[config.mk]
export PLATFORM = ihp-sg13g2
export DESIGN_NAME = comp_drain_sched
export DESIGN_NICKNAME = d
export VERILOG_FILES = /design/src/rtl/comp_drain_sched.sv
export SDC_FILE = /design/constraint.sdc
export NUM_CORES = 1
export LEC_CHECK = 0
export ABC_AREA = 1
export BUFFER_PORTS_ARGS = -buffer_cell sg13g2_buf_2
export CORE_ASPECT_RATIO = 0.75
export CORE_UTILIZATION = 49
export CTS_BUF_LIST = sg13g2_buf_4
export CTS_CLUSTER_SIZE = 5
export DETAILED_ROUTE_END_ITERATION = 10
export MAX_ROUTING_LAYER = Metal4
export PLACE_DENSITY = 0.89
export SLEW_MARGIN = 40
export SYNTH_ARGS = -nofsm -noshare
export SYNTH_HDL_FRONTEND = slang
export SYNTH_SLANG_ARGS = --single-unit
[constraint.sdc]
create_clock -name clk -period 1.7 [get_ports clk]
set_input_delay 0.34 -clock clk [delete_from_list [all_inputs] [get_ports clk]]
set_output_delay 0.34 -clock clk [all_outputs]
set_load 0.005 [all_outputs]
[src/rtl/comp_drain_sched.sv]
// Picks the smallest of BPC/ZRL/SR per block, streams the winner's words and discards the losers' words.
// Latency: sizes ready at N -> size pop at N+1 -> first word valid at N+3 (header build COMP_SCHED_HDR_EN: payload +1).
// Backpressure: only the winner stalls, on ready_i low or an empty winner FIFO; loser discards never wait on ready_i.
module comp_drain_sched #(
    parameter int D_BITWIDTH   = 64,
    parameter int S_BITWIDTH   = 11,
    parameter int CNT_BITWIDTH = 6
) (
    input  logic                    clk,
    input  logic                    rst_n,
    input  logic                    bpc_s_empty,
    input  logic                    zrl_s_empty,
    input  logic                    sr_s_empty,
    input  logic [S_BITWIDTH-1:0]   bpc_s_data,
    input  logic [S_BITWIDTH-1:0]   zrl_s_data,
    input  logic                    sr_s_data,
    input  logic                    bpc_d_empty,
    input  logic                    zrl_d_empty,
    input  logic                    sr_d_empty,
    input  logic [D_BITWIDTH-1:0]   bpc_d_data,
    input  logic [D_BITWIDTH-1:0]   zrl_d_data,
    input  logic [D_BITWIDTH-1:0]   sr_d_data,
    output logic                    size_rd_o,
    output logic                    bpc_d_rd_o,
    output logic                    zrl_d_rd_o,
    output logic                    sr_d_rd_o,
    output logic [D_BITWIDTH-1:0]   data_o,
    output logic                    valid_o,
    input  logic                    ready_i,
    output logic                    sop_o,
    output logic                    eop_o,
    output logic [1:0]              mode_o
);
    localparam logic [1:0] ST_IDLE   = 2'd0;
    localparam logic [1:0] ST_SELECT = 2'd1;
    localparam logic [1:0] ST_DRAIN  = 2'd2;
    localparam logic [1:0] ST_DONE   = 2'd3;

    localparam logic [1:0] MODE_BPC = 2'd0;
    localparam logic [1:0] MODE_ZRL = 2'd1;
    localparam logic [1:0] MODE_SR  = 2'd2;

    localparam logic [S_BITWIDTH:0]     SR_BITS = (S_BITWIDTH+1)'(64);
    localparam logic [CNT_BITWIDTH-1:0] CNT_ONE = CNT_BITWIDTH'(1);

    function automatic logic [CNT_BITWIDTH-1:0] words_of(input logic [S_BITWIDTH-1:0] bits);
        logic [S_BITWIDTH:0] sum;
        sum = {1'b0, bits} + (S_BITWIDTH+1)'(63);
        return CNT_BITWIDTH'(sum >> 6);
    endfunction

    logic [1:0]              state_q, state_d;
    logic [1:0]              mode_q, mode_d;
    logic [CNT_BITWIDTH-1:0] bpc_cnt_q, bpc_cnt_d, zrl_cnt_q, zrl_cnt_d, sr_cnt_q, sr_cnt_d;
    logic                    first_q, first_d;
    logic                    out_vld_q, out_vld_d, out_sop_q, out_sop_d, out_eop_q, out_eop_d;
    logic [D_BITWIDTH-1:0]   out_dat_q, out_dat_d;

    logic [1:0]              sel_mode;
    logic [CNT_BITWIDTH-1:0] bpc_words, zrl_words, sr_words;
    logic [CNT_BITWIDTH-1:0] win_cnt;
    logic                    win_empty;
    logic [D_BITWIDTH-1:0]   win_dat;
    logic                    draining, out_free, hdr_busy, win_pop;
    logic                    bpc_lose, zrl_lose, sr_lose;

    // Later candidates replace on <=, which gives the SR > ZRL > BPC tie order.
    always_comb begin
        bpc_words = words_of(bpc_s_data);
        zrl_words = words_of(zrl_s_data);
        sr_words  = sr_s_data ? CNT_ONE : '0;
        sel_mode  = MODE_BPC;
        if (zrl_s_data <= bpc_s_data) sel_mode = MODE_ZRL;
        if (sr_s_data && SR_BITS <= {1'b0, bpc_s_data} && SR_BITS <= {1'b0, zrl_s_data})
            sel_mode = MODE_SR;
    end

`ifdef COMP_SCHED_HDR_EN
    logic                  hdr_pend_q, hdr_pend_d;
    logic [D_BITWIDTH-1:0] hdr_dat_q, hdr_dat_d;
    logic [S_BITWIDTH-1:0] sel_bits;
    assign sel_bits = (sel_mode == MODE_SR)  ? SR_BITS[S_BITWIDTH-1:0] :
                      (sel_mode == MODE_ZRL) ? zrl_s_data : bpc_s_data;
    assign hdr_busy = hdr_pend_q;
`else
    assign hdr_busy = 1'b0;
`endif

    always_comb begin
        win_cnt   = bpc_cnt_q;
        win_empty = bpc_d_empty;
        win_dat   = bpc_d_data;
        case (mode_q)
            MODE_ZRL: begin win_cnt = zrl_cnt_q; win_empty = zrl_d_empty; win_dat = zrl_d_data; end
            MODE_SR:  begin win_cnt = sr_cnt_q;  win_empty = sr_d_empty;  win_dat = sr_d_data;  end
            default: ;
        endcase
    end

    assign draining = (state_q == ST_DRAIN);
    assign out_free = !out_vld_q || ready_i;
    assign win_pop  = draining && !hdr_busy && (win_cnt != '0) && !win_empty && out_free;
    assign bpc_lose = draining && (mode_q != MODE_BPC) && (bpc_cnt_q != '0) && !bpc_d_empty;
    assign zrl_lose = draining && (mode_q != MODE_ZRL) && (zrl_cnt_q != '0) && !zrl_d_empty;
    assign sr_lose  = draining && (mode_q != MODE_SR)  && (sr_cnt_q  != '0) && !sr_d_empty;

    assign bpc_d_rd_o = (mode_q == MODE_BPC) ? win_pop : bpc_lose;
    assign zrl_d_rd_o = (mode_q == MODE_ZRL) ? win_pop : zrl_lose;
    assign sr_d_rd_o  = (mode_q == MODE_SR)  ? win_pop : sr_lose;
    assign size_rd_o  = (state_q == ST_SELECT);

    always_comb begin
        state_d   = state_q;
        mode_d    = mode_q;
        bpc_cnt_d = bpc_cnt_q;
        zrl_cnt_d = zrl_cnt_q;
        sr_cnt_d  = sr_cnt_q;
        first_d   = first_q;
        out_vld_d = out_vld_q;
        out_sop_d = out_sop_q;
        out_eop_d = out_eop_q;
        out_dat_d = out_dat_q;
`ifdef COMP_SCHED_HDR_EN
        hdr_pend_d = hdr_pend_q;
        hdr_dat_d  = hdr_dat_q;
`endif
        case (state_q)
            ST_IDLE: begin
                if (!bpc_s_empty && !zrl_s_empty && !sr_s_empty) state_d = ST_SELECT;
            end
            ST_SELECT: begin
                mode_d    = sel_mode;
                bpc_cnt_d = bpc_words;
                zrl_cnt_d = zrl_words;
                sr_cnt_d  = sr_words;
                // A zero-length winner still owns one word in its data FIFO.
                case (sel_mode)
                    MODE_ZRL: if (zrl_words == '0) zrl_cnt_d = CNT_ONE;
                    MODE_SR:  sr_cnt_d = CNT_ONE;
                    default:  if (bpc_words == '0) bpc_cnt_d = CNT_ONE;
                endcase
`ifdef COMP_SCHED_HDR_EN
                first_d    = 1'b0;
                hdr_pend_d = 1'b1;
                hdr_dat_d  = '0;
                hdr_dat_d[1:0] = sel_mode;
                hdr_dat_d[2 +: S_BITWIDTH] = sel_bits;
`else
                first_d    = 1'b1;
`endif
                state_d = ST_DRAIN;
            end
            ST_DRAIN: begin
                if (bpc_d_rd_o) bpc_cnt_d = bpc_cnt_q - CNT_ONE;
                if (zrl_d_rd_o) zrl_cnt_d = zrl_cnt_q - CNT_ONE;
                if (sr_d_rd_o)  sr_cnt_d  = sr_cnt_q - CNT_ONE;
                if (win_pop) begin
                    out_vld_d = 1'b1;
                    out_dat_d = win_dat;
                    out_sop_d = first_q;
                    out_eop_d = (win_cnt == CNT_ONE);
                    first_d   = 1'b0;
                end
`ifdef COMP_SCHED_HDR_EN
                else if (hdr_pend_q && out_free) begin
                    out_vld_d  = 1'b1;
                    out_dat_d  = hdr_dat_q;
                    out_sop_d  = 1'b1;
                    out_eop_d  = 1'b0;
                    hdr_pend_d = 1'b0;
                end
`endif
                else if (ready_i) begin
                    out_vld_d = 1'b0;
                end
                if (bpc_cnt_q == '0 && zrl_cnt_q == '0 && sr_cnt_q == '0 && out_free && !hdr_busy)
                    state_d = ST_DONE;
            end
            default: begin
                out_vld_d = 1'b0;
                state_d   = ST_IDLE;
            end
        endcase
    end

    always_ff @(posedge clk or negedge rst_n) begin
        if (!rst_n) begin
            state_q   <= ST_IDLE;
            mode_q    <= MODE_BPC;
            bpc_cnt_q <= '0;
            zrl_cnt_q <= '0;
            sr_cnt_q  <= '0;
            first_q   <= 1'b0;
            out_vld_q <= 1'b0;
            out_sop_q <= 1'b0;
            out_eop_q <= 1'b0;
            out_dat_q <= '0;
`ifdef COMP_SCHED_HDR_EN
            hdr_pend_q <= 1'b0;
            hdr_dat_q  <= '0;
`endif
        end else begin
            state_q   <= state_d;
            mode_q    <= mode_d;
            bpc_cnt_q <= bpc_cnt_d;
            zrl_cnt_q <= zrl_cnt_d;
            sr_cnt_q  <= sr_cnt_d;
            first_q   <= first_d;
            out_vld_q <= out_vld_d;
            out_sop_q <= out_sop_d;
            out_eop_q <= out_eop_d;
            out_dat_q <= out_dat_d;
`ifdef COMP_SCHED_HDR_EN
            hdr_pend_q <= hdr_pend_d;
            hdr_dat_q  <= hdr_dat_d;
`endif
        end
    end

    assign data_o  = out_dat_q;
    assign valid_o = out_vld_q;
    assign sop_o   = out_sop_q;
    assign eop_o   = out_eop_q;
    assign mode_o  = mode_q;
endmodule

[Word-level counts from Yosys, hierarchy flattened]
Cells that the tools add are included.
Storage, ports and cells
  register bits after elaboration: 90
  input bits: 224
  output and inout port bits: 73
  word-level logic and storage cells: 113
Cells by class
  add/sub/neg operators: 5
  order comparisons: 3
  equal/unequal tests: 16
  muxes and demuxes: 28
  bitwise gates (word level): 1
  reductions and logical operators: 50
Operator list (number)
  $pmux 64 s2: 1
  $pmux 6 s2: 4
  $mux 6: 7
  $logic_not 6->1: 5
  $add 11x6->12 const B: 2
  $reduce_bool 6->1: 4
  $le 7x11->1 const A: 2
  $logic_and 1x1->1: 19
  $sub 6x1->6 const B: 3
  $reduce_and 2->1: 7
  $le 11x11->1: 1
  $ne 2x2->1 const B: 5
  $mux 1: 9
  $logic_not 1->1: 8
  $eq 2x1->1 const B: 3
  $eq 2x2->1 const B: 3
  $eq 6x1->1 const B: 1
  $mux 2: 3
  $ne 2x1->1 const B: 3
  $pmux 1 s2: 3
  $pmux 2 s3: 1
  $logic_not 2->1: 2
  $reduce_bool 2->1: 2
  $reduce_or 2->1: 2
  3 further kinds: 3

[Longest topological paths before layout]
Gate-level depths: netlist of the first run.
  depth after elaboration: 9
  gate-level depth with buffers: 15

[Worst setup path before layout of the first run]
Ideal clock, no wire load.
  kind: reg-to-reg
  start point: reg mode_q[1] (netlist: mode_o[1])
  end point: reg out_dat_q[62] (netlist: data_o[62])
  library setup time: 0.119 ns
  data arrival time: 1.223 ns
  required time: 1.581 ns
  slack: 0.358 ns
  stages on the path, launching flop included: 16
  path buffers: 4
  period minus slack after synthesis: 1.342 ns
  path through: dfrbpq_1 > nor2b_2 > buf_2 > nor2_2 > o21ai_1 > nand2_1 > a21oi_2 > nand2_1 > nand2_2 > inv_2 > nand2_1 > buf_8 > buf_8 > buf_8 > a21oi_1 > a21o_1
Between the ends
  word-level cells in the longest chain between the ends: 7
  elaborated cells on any way between the ends: 11
  those cells by class: 2 x eq/ne; 3 x mux; 6 x reduce/logical
Ends and longest elaborated chain
  start, declared: RTL line 53  | logic [1:0] mode_q, mode_d;
  start signal, assigned: RTL line 204  | mode_q <= mode_d;
  $eq 2x2->1 or $eq 2x1->1 (tied branches): RTL line 93  | case (mode_q)
  $pmux 6 s2: RTL line 93
  $reduce_bool 6->1: RTL line 102  | assign win_pop = draining && !hdr_busy && (win_cnt != '0) && !win_empty && out_free;
  $logic_and 1x1->1 (3 in series): RTL line 102
  $reduce_and 2->1 (no line)
  end signal, assigned: RTL line 212  | out_dat_q <= out_dat_d;
  end, declared: RTL line 57  | logic [D_BITWIDTH-1:0] out_dat_q, out_dat_d;
Several ways; a longest one is shown, not always the timed one.
A chain may end at the register's enable or synchronous reset.

[Worst setup path in the final report of the first run]
  start point: reg mode_q[1] (netlist: mode_o[1])
  end point: out sr_d_rd_o
Between the ends
  word-level cells in the longest chain between the ends: 7
  elaborated cells on any way between the ends: 14
  those cells by class: 3 x eq/ne; 3 x mux; 8 x reduce/logical
Ends and longest elaborated chain
  $eq 2x2->1 or $eq 2x1->1 (tied branches): RTL line 93, 109
  $pmux 6 s2: RTL line 93
  $reduce_bool 6->1: RTL line 102
  $logic_and 1x1->1 (3 in series): RTL line 102
  $mux 1 (*): RTL line 109  | assign sr_d_rd_o = (mode_q == MODE_SR) ? win_pop : sr_lose;
  end, declared: RTL line 26  | output logic sr_d_rd_o,
Mark *: on every way between the ends. The rest lies on a longest branch, timed or not.

==> impl_results.md, run 1 <==
- Syn nets: 900
- Design area: 13100 µm²
- Final Hold Viols: 0
- Synth cell types: 29
- Worst Reg-to-Reg Cells: 14
- Post-route clock skew: 0.00400 ns
- Seq pwr share: 48.8%
- GPL Wtd Cong: 0.752
- DP Worst Slack: -0.0129 ns
- Sink Count: 90
- DR vias/cell: 5.98
- Clock period minus worst slack: 1.69 ns
- Reg-to-Reg Start: mode_o[1]
- Max-fanout violation count: 1
- Die width: 198 µm
- Slew @ Worst Pin: 0.301 ns
- CTS H-Tree Depth: 4
- Max cap viols: 0
- Final worst-path cycle share: 99.3%
- Power density over the cells: 712 nW/µm²
- Synth-to-Final Area Change: 33.9%
- Fmax: 592 MHz
- DIE AREA: 31100 µm²
- Root buf cell: buf_4
- Endpoints failing setup: 0
- ANT nets after route: 0
- Pleak: 460 nW
- Detailed Place HPWL: 25000 µm
- Largest net degree at the start of global routing: 17
- Per-cell routed wire length: 27.8 µm
- P_int: 6.30 mW
- Ports: 297
- Die Y: 157 µm
- Critical path required time: 1.36 ns
- Crit path capture type: primary output
- Core area: 19100 µm²
- Cells after Synth: 676
- CTS tree: built
- Main synth FF type: dfrbpq_1
- Slew HR: 88.0%
- IO buf count: 296
- DRT iter0 DRCs: 382
- Clock power frac: 8.9%
- Vias: 6243
- CTS Buf Count: 17
- Yosys top cell area share: 45.2%
- RSZ-0062 raised after global routing: true
- Syn. warnings: 1
- Ant. Diodes: 0
- Crit path to: sr_d_rd_o
- Final Max Tran Viols: 0
- Vias in the first global route: 6194
- Initial antenna violation count: 0
- Worst R2R Setup Slack: 0.08 ns
- Fraction of final layout cells sized beyond drive strength 1: 35.8%
- Tapcells inserted: 0
- Initial Util: 51.2%
- Detailed-route DRC error count: 0
- Max Root-Sink Buffers: 2
- Clock insertion delay at the later pin of the skew report: 0.29 ns
- Sequential share of the synthesized area: 45.2%
- DRT Wirelength: 29100 µm
- Crit Path Max Fanout: 5
- Setup ws final: 0.0114 ns
- Failing checks: max-fanout violations
- Worst Setup SP: mode_o[1]
- Crit start category: flop
- Fin util: 68.6%
- Grt total ovfl: 0
- Reg2reg end: data_o[14]
- Avg Cell Area, Syn: 14.4 µm²
- Switch Pwr: 3.01 mW
- Area after DPL: 12600 µm²
- # rows: 31
- Run status: finished with violations
- Clk slew on worst S/H paths: 0.05 ns
- Top area cells in the synthesized netlist: dfrbpq_1, nand2_1, a21o_1
- CP Class: flop to primary output
- Synth area leader: dfrbpq_1
- Hold WC Path Type: input port to flop
- Flops & latches, synth: 90
- Gate power share: 42.3%
- Final #Nets: 1264
- Tot GR Track Use: 16.4%
- Iteration count of the initial detailed-routing pass: 5
- Tot Pwr: 9.31 mW
- First-pass GRT wire length: 42700 µm
- WP data arrival: 1.35 ns
- Sw frac: 32.3%
- Mapped cell area: 9760 µm²
- Peak VDD IR: 12.1 mV
## worst min path at each step
stage                     startpoint         end  slack, ns  depth (start not counted)
final                     sr_s_empty  state_q[0]       0.26                          3
after global routing      sr_s_empty  state_q[0]       0.24                          3
after CTS                 sr_s_empty  state_q[0]       0.25                          3
after detailed placement  state_q[0]  state_q[0]       0.26                          1
after global placement    state_q[0]  state_q[0]       0.26                          1
after floorplan           state_q[0]  state_q[0]       0.24                          1
## cell usage after synthesis (2+ instances only)
cell type	n
a22oi_1	67
nor2b_1	4
o21ai_1	29
nor3_1	3
nand2_2	3
buf_2	9
nand4_1	6
a21o_1	64
or2_1	3
nand2b_1	9
xnor2_1	7
dfrbpq_1	90
nor4_1	2
and2_1	3
nor2_2	3
buf_8	9
nor2_1	52
a21oi_1	82
nand3_1	21
buf_1	24
inv_1	45
nand2_1	133
a221oi_1	2
## cell usage in the layout (no fill, tap or decap), types with 6 or more instances in the layout
cell / count
buf_2: 321
nand2_1: 126
dfrbpq_1: 83
a21oi_1: 82
a22oi_1: 67
a21o_1: 64
buf_1: 62
nor2_1: 49
inv_1: 45
o21ai_1: 29
nand3_1: 21
buf_4: 19
nand2_2: 10
nand2b_1: 9
xnor2_1: 7
dfrbpq_2: 7
inv_2: 6
nor2_2: 6
nand4_1: 6
## registers in the layout, indices dropped and copies added (netlist names)
signal	flops
data_o	64
bpc_cnt_q	6
sr_cnt_q	6
zrl_cnt_q	6
mode_o	2
state_q	2
eop_o	1
first_q	1
sop_o	1
valid_o	1
## cells by family (layout without fill, tap and decap cells)
| logic type | Yosys count | after routing | share of synthesized area, % |
|---|---|---|---|
| buffers and inverters | 88 | 456 | 7.38 |
| AND/OR/NAND/NOR | 245 | 245 | 19.7 |
| flip-flops | 90 | 90 | 45.2 |
| XOR/XNOR | 8 | 8 | 1.19 |
| AO/OA/AOI/OAI | 245 | 245 | 26.5 |
## power groups by stage
stage	Combinational [mW]	Sequential (mW)	Clock, mW
after detailed placement	3.74	4.55	0
after CTS	3.80	4.52	0.836
after global placement	3.62	4.52	0
final	3.93	4.54	0.828
after global routing	4.35	4.61	0.910
after floorplan	2.28	4.50	0
## routing by layer
| metal | track usage, % | share of wire (%) | routed length, µm |
|---|---|---|---|
| Metal5 | - | 0 | 0 |
| Metal2 | 30.2 | 53 | 15400 |
| Metal4 | 0 | 3.7 | 1060 |
| Metal3 | 18.5 | 44 | 12600 |
## area by class of cell
class	count	area (µm²)
clock buffers	17	247
clock inverters	6	32.7
fillers	951	5990
inverters	46	267
multi-input cells	498	4670
flip-flops and latches	90	4420
repair buffers	387	3440
## stage by stage
| step | cells | hold WS, ns | TNS [ns] |
|---|---|---|---|
| 2_1_floorplan | 676 | 0.239 | 0 |
| 3_3_place_gp | 1012 | 0.258 | 0 |
| 3_5_place_dp | 1012 | 0.258 | -0.0129 |
| 4_1_cts | 1042 | 0.249 | 0 |
| 5_1_grt | 1044 | 0.237 | -0.425 |
| 6_report | 1044 | 0.260 | 0 |
## critical path, stage by stage, from the launching register on
cell	delay [ns]
dfrbpq_2	0.22
nor2b_2	0.16
nor2_2	0.08
o21ai_1	0.06
nand2_1	0.09
a21oi_2	0.09
nand2_2	0.06
nand2_2	0.05
inv_2	0.05
nand2_2	0.04
nand2_2	0.06
buf_2	0.09
## repair_timing
action / 4_1_cts / 5_1_grt
cloned: 0 / 0
pin swaps: 7 / 9
hold buffers: 0 / 0
setup buffers: 7 / 2
endpoints found under the setup margin: 5 / 41
gates resized for setup: 7 / 34
Power figures use the tool's default switching activity.
==> run 2: changes to the inputs <==
--- a/config.mk
+++ b/config.mk
@@ -8,12 +8,13 @@
 export ABC_AREA = 1
 export BUFFER_PORTS_ARGS = -buffer_cell sg13g2_buf_2
 export CORE_ASPECT_RATIO = 0.75
-export CORE_UTILIZATION = 49
+export CORE_MARGIN = 20
+export CORE_UTILIZATION = 44
 export CTS_BUF_LIST = sg13g2_buf_4
 export CTS_CLUSTER_SIZE = 5
 export DETAILED_ROUTE_END_ITERATION = 10
 export MAX_ROUTING_LAYER = Metal4
-export PLACE_DENSITY = 0.89
+export PLACE_DENSITY = 0.84
 export SLEW_MARGIN = 40
 export SYNTH_ARGS = -nofsm -noshare
 export SYNTH_HDL_FRONTEND = slang
==> constraint.sdc (replaced) <==
create_clock -name clk -period 1.5 [get_ports clk]
set_input_delay 0.3 -clock clk [delete_from_list [all_inputs] [get_ports clk]]
set_output_delay 0.3 -clock clk [all_outputs]
set_load 0.005 [all_outputs]
==> impl_results.md, run 2 (same netlist as run 1, synthesis figures left out) <==
- Run status: finished with violations (unchanged)
- Failing checks: max-fanout violations, negative setup slack (was max-fanout violations)
- Setup tns final: -9.39 ns (was 0 ns)
- Fill cell count: 1098 (was 951)
- DIE AREA: 35800 µm² (was 31100 µm²)
- WP data arrival: 1.88 ns (was 1.35 ns)
- Synth-to-Final Area Change: 39.1% (was 33.9%)
- Crit path capture type: flop (was primary output)
- Final Hold Viols: 0 (unchanged)
- Grt total ovfl: 0 (unchanged)
- Per-cell routed wire length: 28.9 µm (was 27.8 µm)
- Pleak: 586 nW (was 460 nW)
- Tapcells inserted: 0 (unchanged)
- Cell depth of the worst hold path: 3 (unchanged)
- Final worst-path cycle share: 113%
- Clk slew on worst S/H paths: 0.05 ns (about the same)
- Slew HR: 90.0% (was 88.0%)
- Ports: 297 (unchanged)
- Design area: 13600 µm² (was 13100 µm²)
- Critical path required time: 1.68 ns (was 1.36 ns)
- CTS Buf Count: 17 (unchanged)
- Peak VDD IR: 27.3 mV (was 12.1 mV)
- Vias: 6410 (was 6243)
- Final Max Tran Viols: 0 (unchanged)
- Hold WC Path Type: input port to flop (unchanged)
- Tot GR Track Use: 15.0% (was 16.4%)
- CTS H-Tree Depth: 4 (unchanged)
- Max-fanout violation count: 1 (unchanged)
- Endpoints failing setup: 75 (was 0)
- Largest net degree at the start of global routing: 17 (unchanged)
- Reg-to-Reg Start: mode_o[1] (unchanged)
- Area after DPL: 12700 µm² (was 12600 µm²)
- Worst Reg-to-Reg Cells: 15 (was 14)
- Ant. Diodes: 0 (unchanged)
- Max Root-Sink Buffers: 2 (unchanged)
- Die Y: 169 µm (was 157 µm)
- Root buf cell: buf_4 (unchanged)
- Post-Layout Cell Count: 1067 (was 1044)
- Slew @ Worst Pin: 0.252 ns (was 0.301 ns)
- Reg2reg end: data_o[33] (was data_o[14])
- First-pass GRT wire length: 44400 µm (was 42700 µm)
- Worst R2R Setup Slack: -0.20 ns (was 0.08 ns)
- Fraction of final layout cells sized beyond drive strength 1: 36.3% (was 35.8%)
- Clock insertion delay at the later pin of the skew report: 0.30 ns (was 0.29 ns)
- Iteration count of the initial detailed-routing pass: 4 (was 5)
- Detailed Place HPWL: 25800 µm (was 25000 µm)
- Initial Util: 45.5% (was 51.2%)
- Detailed-route DRC error count: 0 (unchanged)
- Crit start category: flop (unchanged)
- Post-route clock skew: 0.00843 ns (was 0.00400 ns)
- ANT nets after route: 0 (unchanged)
- Initial antenna violation count: 0 (unchanged)
- GPL Wtd Cong: 0.796 (was 0.752)
- Fmax: 589 MHz
- RSZ-0062 raised after global routing: true (unchanged)
- Most frequent cells in the layout: buf_2, nand2_1, dfrbpq_1, buf_1, a22oi_1 (was buf_2, nand2_1, dfrbpq_1, a21oi_1, a22oi_1)
- DRT Wirelength: 30900 µm (was 29100 µm)
- DRT iter0 DRCs: 289 (was 382)
- Setup ws final: -0.197 ns (was 0.0114 ns)
- Hold_ws: 0.233 ns (was 0.260 ns)
- Placed insts: 1024 (was 1012)
- Sink Count: 90 (unchanged)
- Crit Path Max Fanout: 8 (was 5)
- Most common cell after layout, fill and taps aside: buf_2 (unchanged)
- Clock period minus worst slack: 1.70 ns
- IO buf count: 296 (unchanged)
- Final #Nets: 1287 (was 1264)
- DR vias/cell: 6.01 (was 5.98)
- Max FFs per register: 64 (unchanged)
- Min-Delay Startpoint: sr_s_data (was sr_s_empty)
- Core area: 21400 µm² (was 19100 µm²)
- CTS tree: built (unchanged)
- CP Class: flop to flop (was flop to primary output)
- # rows: 33 (was 31)
- Vias in the first global route: 6393 (was 6194)
- Power density over the cells: 819 nW/µm² (was 712 nW/µm²)
- Max cap viols: 0 (unchanged)
- Die width: 212 µm (was 198 µm)
- Hold-critical path endpoint: mode_o[1] (was state_q[0])
[run 2: layer usage]
layer | part of all wire (%) | routed length (µm) | global-route usage, %
Metal2 | 52 | 16200 | 27.5
Metal3 | 42 | 13100 | 16.7
Metal4 | 5.2 | 1610 | 0.375
Metal5 | 0 | 0 | -
[run 2: power breakdown]
| group | switching (mW) | internal [mW] | total, mW |
|---|---|---|---|
| combinational | 2.67 | 2.35 | 5.02 |
| clock | 0.544 | 0.426 | 0.971 |
| sequential | 0.381 | 4.75 | 5.13 |
[run 2: area by class of cell]
type                    instances  area [µm²]  area share, %
clock buffers                  17         247           1.82
clock inverters                 6        32.7          0.241
multi-input cells             498        4740           34.9
repair buffers                410        3890           28.6
inverters                      46         256           1.88
flip-flops and latches         90        4410           32.5
[run 2: worst max path at each step]
stage,from,to,slack (ns)
3_3_place_gp,mode_o[0],data_o[6],0.004
4_1_cts,mode_o[1],sr_d_rd_o,-0.20
3_5_place_dp,mode_o[0],data_o[51],-0.07
5_1_grt,mode_o[0],zrl_d_rd_o,-0.32
6_report,mode_o[1],data_o[33],-0.20
2_1_floorplan,mode_o[1],data_o[62],0.16
[run 2: what timing repair did]
item	CTS	global route
gates resized for setup	37	45
hold buffers	0	0
pin swaps	5	5
setup buffers	9	11
endpoints found under the hold margin	0	0
cloned	0	0
setup endpoints to repair	30	87
[run 2: stage by stage]
| step | worst slack (ns) | utilization [%] | power [mW] |
|---|---|---|---|
| 4_1_cts | -0.196 | 61.7 | 10.7 |
| 3_3_place_gp | 0.00395 | 59.3 | 9.32 |
| 6_report | -0.197 | 63.3 | 11.1 |
| 2_1_floorplan | 0.158 | - | 7.68 |
| 3_5_place_dp | -0.0736 | 59.4 | 9.49 |
| 5_1_grt | -0.319 | 63.3 | 11.7 |
[run 2: critical path, cell delays in order (launching register included)]
cell	delay [ns]
dfrbpq_2	0.21
nor2b_2	0.16
buf_2	0.14
a221oi_1	0.12
nand2_2	0.05
nand2_2	0.06
inv_2	0.05
buf_1	0.07
buf_1	0.07
buf_1	0.07
nand2_2	0.12
buf_8	0.13
buf_8	0.08
buf_8	0.08
a21oi_1	0.08
a21o_1	0.08
==> run 3: changes to the inputs <==
--- a/config.mk
+++ b/config.mk
@@ -7,6 +7,7 @@
 export LEC_CHECK = 0
 export ABC_AREA = 1
 export BUFFER_PORTS_ARGS = -buffer_cell sg13g2_buf_2
+export CAP_MARGIN = 5
 export CORE_ASPECT_RATIO = 0.75
 export CORE_MARGIN = 20
 export CORE_UTILIZATION = 44
@@ -15,6 +16,7 @@
 export DETAILED_ROUTE_END_ITERATION = 10
 export MAX_ROUTING_LAYER = Metal4
 export PLACE_DENSITY = 0.84
+export RECOVER_POWER = 25
 export SLEW_MARGIN = 40
 export SYNTH_ARGS = -nofsm -noshare
 export SYNTH_HDL_FRONTEND = slang
==> impl_results.md, run 3 (same netlist as run 1, synthesis figures left out) <==
- Crit start category: flop (unchanged)
- # rows: 33 (unchanged)
- Switch Pwr: 3.59 mW (was 3.60 mW)
- Post-route clock skew: 0.00837 ns (was 0.00843 ns)
- Fill cell count: 1101 (was 1098)
- Setup ws final: -0.201 ns (was -0.197 ns)
- Slew HR: 90.0% (about the same)
- Detailed Place HPWL: 25800 µm (unchanged)
- CP max-delay cell: dfrbpq_2 (unchanged)
- CP cell instances: nor2b_2, buf_2, a221oi_1, nand2_2, nand2_2, inv_2, buf_1, buf_1, buf_1, nand2_2, buf_8, buf_8, buf_8, a21oi_1, a21o_1 (unchanged)
- Clock insertion delay at the later pin of the skew report: 0.30 ns (about the same)
- Max Root-Sink Buffers: 2 (unchanged)
- Gate power share: 45.1% (about the same)
- Run status: finished with violations (unchanged)
- Buf/Inv on CP: 8 (unchanged)
- Fmax: 588 MHz (was 589 MHz)
- Die width: 212 µm (unchanged)
- Crit Path Max Fanout: 8 (unchanged)
- ANT nets after route: 0 (unchanged)
- Final worst-path cycle share: 113% (about the same)
- Tapcells inserted: 0 (unchanged)
- Sw frac: 32.3% (was 32.4%)
- GPL Wtd Cong: 0.796 (unchanged)
- DR WL Metal3: 13000 µm (was 13100 µm)
- Most common cell after layout, fill and taps aside: buf_2 (unchanged)
- Synth-to-Final Area Change: 39.0% (was 39.1%)
- Max FFs per register: 64 (unchanged)
- Metal4 routed WL: 1720 µm (was 1610 µm)
- Tot GR Track Use: 15.0% (unchanged)
- Vias in the first global route: 6393 (unchanged)
- Most frequent cells in the layout: buf_2, nand2_1, dfrbpq_1, buf_1, a22oi_1 (unchanged)
- CTS Buf Count: 17 (unchanged)
- Final #Nets: 1287 (unchanged)
- Vias: 6394 (was 6410)
- CTS Hold Bufs: 0 (unchanged)
- Ant. Diodes: 0 (unchanged)
- Iteration count of the initial detailed-routing pass: 4 (unchanged)
- Seq pwr share: 46.2% (was 46.1%)
- DIE AREA: 35800 µm² (unchanged)
- Clock power frac: 8.7% (about the same)
- CP top delay family: buffers and inverters (unchanged)
- Detailed-route DRC error count: 0 (unchanged)
- Die Y: 169 µm (unchanged)
- Crit path capture type: flop (unchanged)
- Power density over the cells: 818 nW/µm² (was 819 nW/µm²)
- Final Hold Viols: 0 (unchanged)
- Max cap viols: 0 (unchanged)
- Worst path max stage delay: 0.21 ns (about the same)
- Root buf cell: buf_4 (unchanged)
- Initial Util: 45.5% (unchanged)
- Initial antenna violation count: 0 (unchanged)
- Final Max Tran Viols: 0 (unchanged)
- Endpoints failing setup: 75 (unchanged)
- CTS tree: built (unchanged)
- Pleak: 585 nW (was 586 nW)
- DR top layer: Metal4 (unchanged)
- Grt total ovfl: 0 (unchanged)
- Hold WC Path Type: input port to flop (unchanged)
- Clk slew on worst S/H paths: 0.05 ns (about the same)
- Slew @ Worst Pin: 0.251 ns (was 0.252 ns)
- RSZ-0062 raised after global routing: true (unchanged)
- Area after DPL: 12700 µm² (unchanged)
- DRT Wirelength: 30900 µm (about the same)
- WP data arrival: 1.88 ns (about the same)
- Largest net degree at the start of global routing: 17 (unchanged)
- Peak VDD IR: 27.3 mV (about the same)
- DRT iter0 DRCs: 292 (was 289)
- DR vias/cell: 5.99 (was 6.01)
- Fraction of final layout cells sized beyond drive strength 1: 35.9% (was 36.3%)
- First-pass GRT wire length: 44400 µm (unchanged)
- Per-cell routed wire length: 28.9 µm (about the same)
- IO buf count: 296 (unchanged)
- Core area: 21400 µm² (unchanged)
- Failing checks: max-fanout violations, negative setup slack (unchanged)
- P_int: 7.52 mW (about the same)
- CP Class: flop to flop (unchanged)
- CTS H-Tree Depth: 4 (unchanged)
- Ports: 297 (unchanged)
- Design area: 13600 µm² (about the same)
- Sink Count: 90 (unchanged)
- Clock period minus worst slack: 1.70 ns (about the same)
- Max-fanout violation count: 1 (unchanged)
- Fin util: 63.3% (about the same)
- Critical path required time: 1.68 ns (about the same)
- Metal2 Routed Length: 16100 µm (was 16200 µm)
## run 3: cell count changes in the layout (fill, tap and decap cells not counted)
cell   delta
buf_2     -4
buf_1     +4
## run 3: layout make-up
type / count / area, µm² / share of cell area (%)
clock buffer: 17 / 247 / 1.82
clock inverter: 6 / 32.7 / 0.241
inverter: 46 / 256 / 1.89
multi-input combinational: 498 / 4740 / 34.9
sequential: 90 / 4410 / 32.5
timing repair buffer: 410 / 3880 / 28.6
## run 3: metal layers
metal	track usage, %	up-vias
Metal1	-	3188
Metal2	27.5	2989
Metal3	16.7	217
Metal4	0.375	0
Metal5	-	-
## run 3: worst register-to-register path, stage by stage (launching register included)
cell      delay [ns]
dfrbpq_2        0.21
nor2b_2         0.16
buf_2           0.14
a221oi_1        0.12
nand2_2         0.05
nand2_2         0.06
inv_2           0.05
buf_1           0.07
buf_1           0.07
buf_1           0.07
nand2_2         0.12
buf_8           0.13
buf_8           0.08
buf_8           0.08
a21oi_1         0.08
a21o_1          0.08
## run 3: power groups by stage
| stage | registers (mW) | logic, mW | clock network (mW) |
|---|---|---|---|
| after floorplan | 5.10 | 2.58 | 0 |
| after global placement | 5.11 | 4.21 | 0 |
| after detailed placement | 5.15 | 4.34 | 0 |
| after CTS | 5.11 | 4.61 | 0.986 |
| after global routing | 5.19 | 5.46 | 1.06 |
| final | 5.13 | 5.01 | 0.966 |
## run 3: worst paths after layout
check / start / to / slack (ns) / depth (start not counted)
min in group asynchronous: rst_n / data_o[17] / 0.36 / 1
worst min register to register: state_q[0] / state_q[0] / 0.27 / 1
worst max-delay path: mode_o[1] / data_o[33] / -0.20 / 15
max in group asynchronous: rst_n / bpc_cnt_q[1] / 0.62 / 3
worst min-delay path: sr_s_data / mode_o[1] / 0.23 / 3
worst max register to register: mode_o[1] / data_o[33] / -0.20 / 15
## run 3: repair_timing
item	in CTS	in global routing
setup buffers	9	11
endpoints found under the setup margin	30	87
cloned	0	0
gates resized for setup	37	45
pin swaps	5	5
## run 3: stage by stage
step	power (mW)	setup slack, ns	std cells	TNS [ns]	hold WS [ns]
3_3_place_gp	9.32	0.00395	1023	0	0.253
3_5_place_dp	9.49	-0.0736	1024	-0.672	0.254
4_1_cts	10.7	-0.196	1056	-0.835	0.217
6_report	11.1	-0.201	1067	-9.65	0.233
5_1_grt	11.7	-0.319	1067	-17.95	0.213
2_1_floorplan	7.68	0.158	676	0	0.239
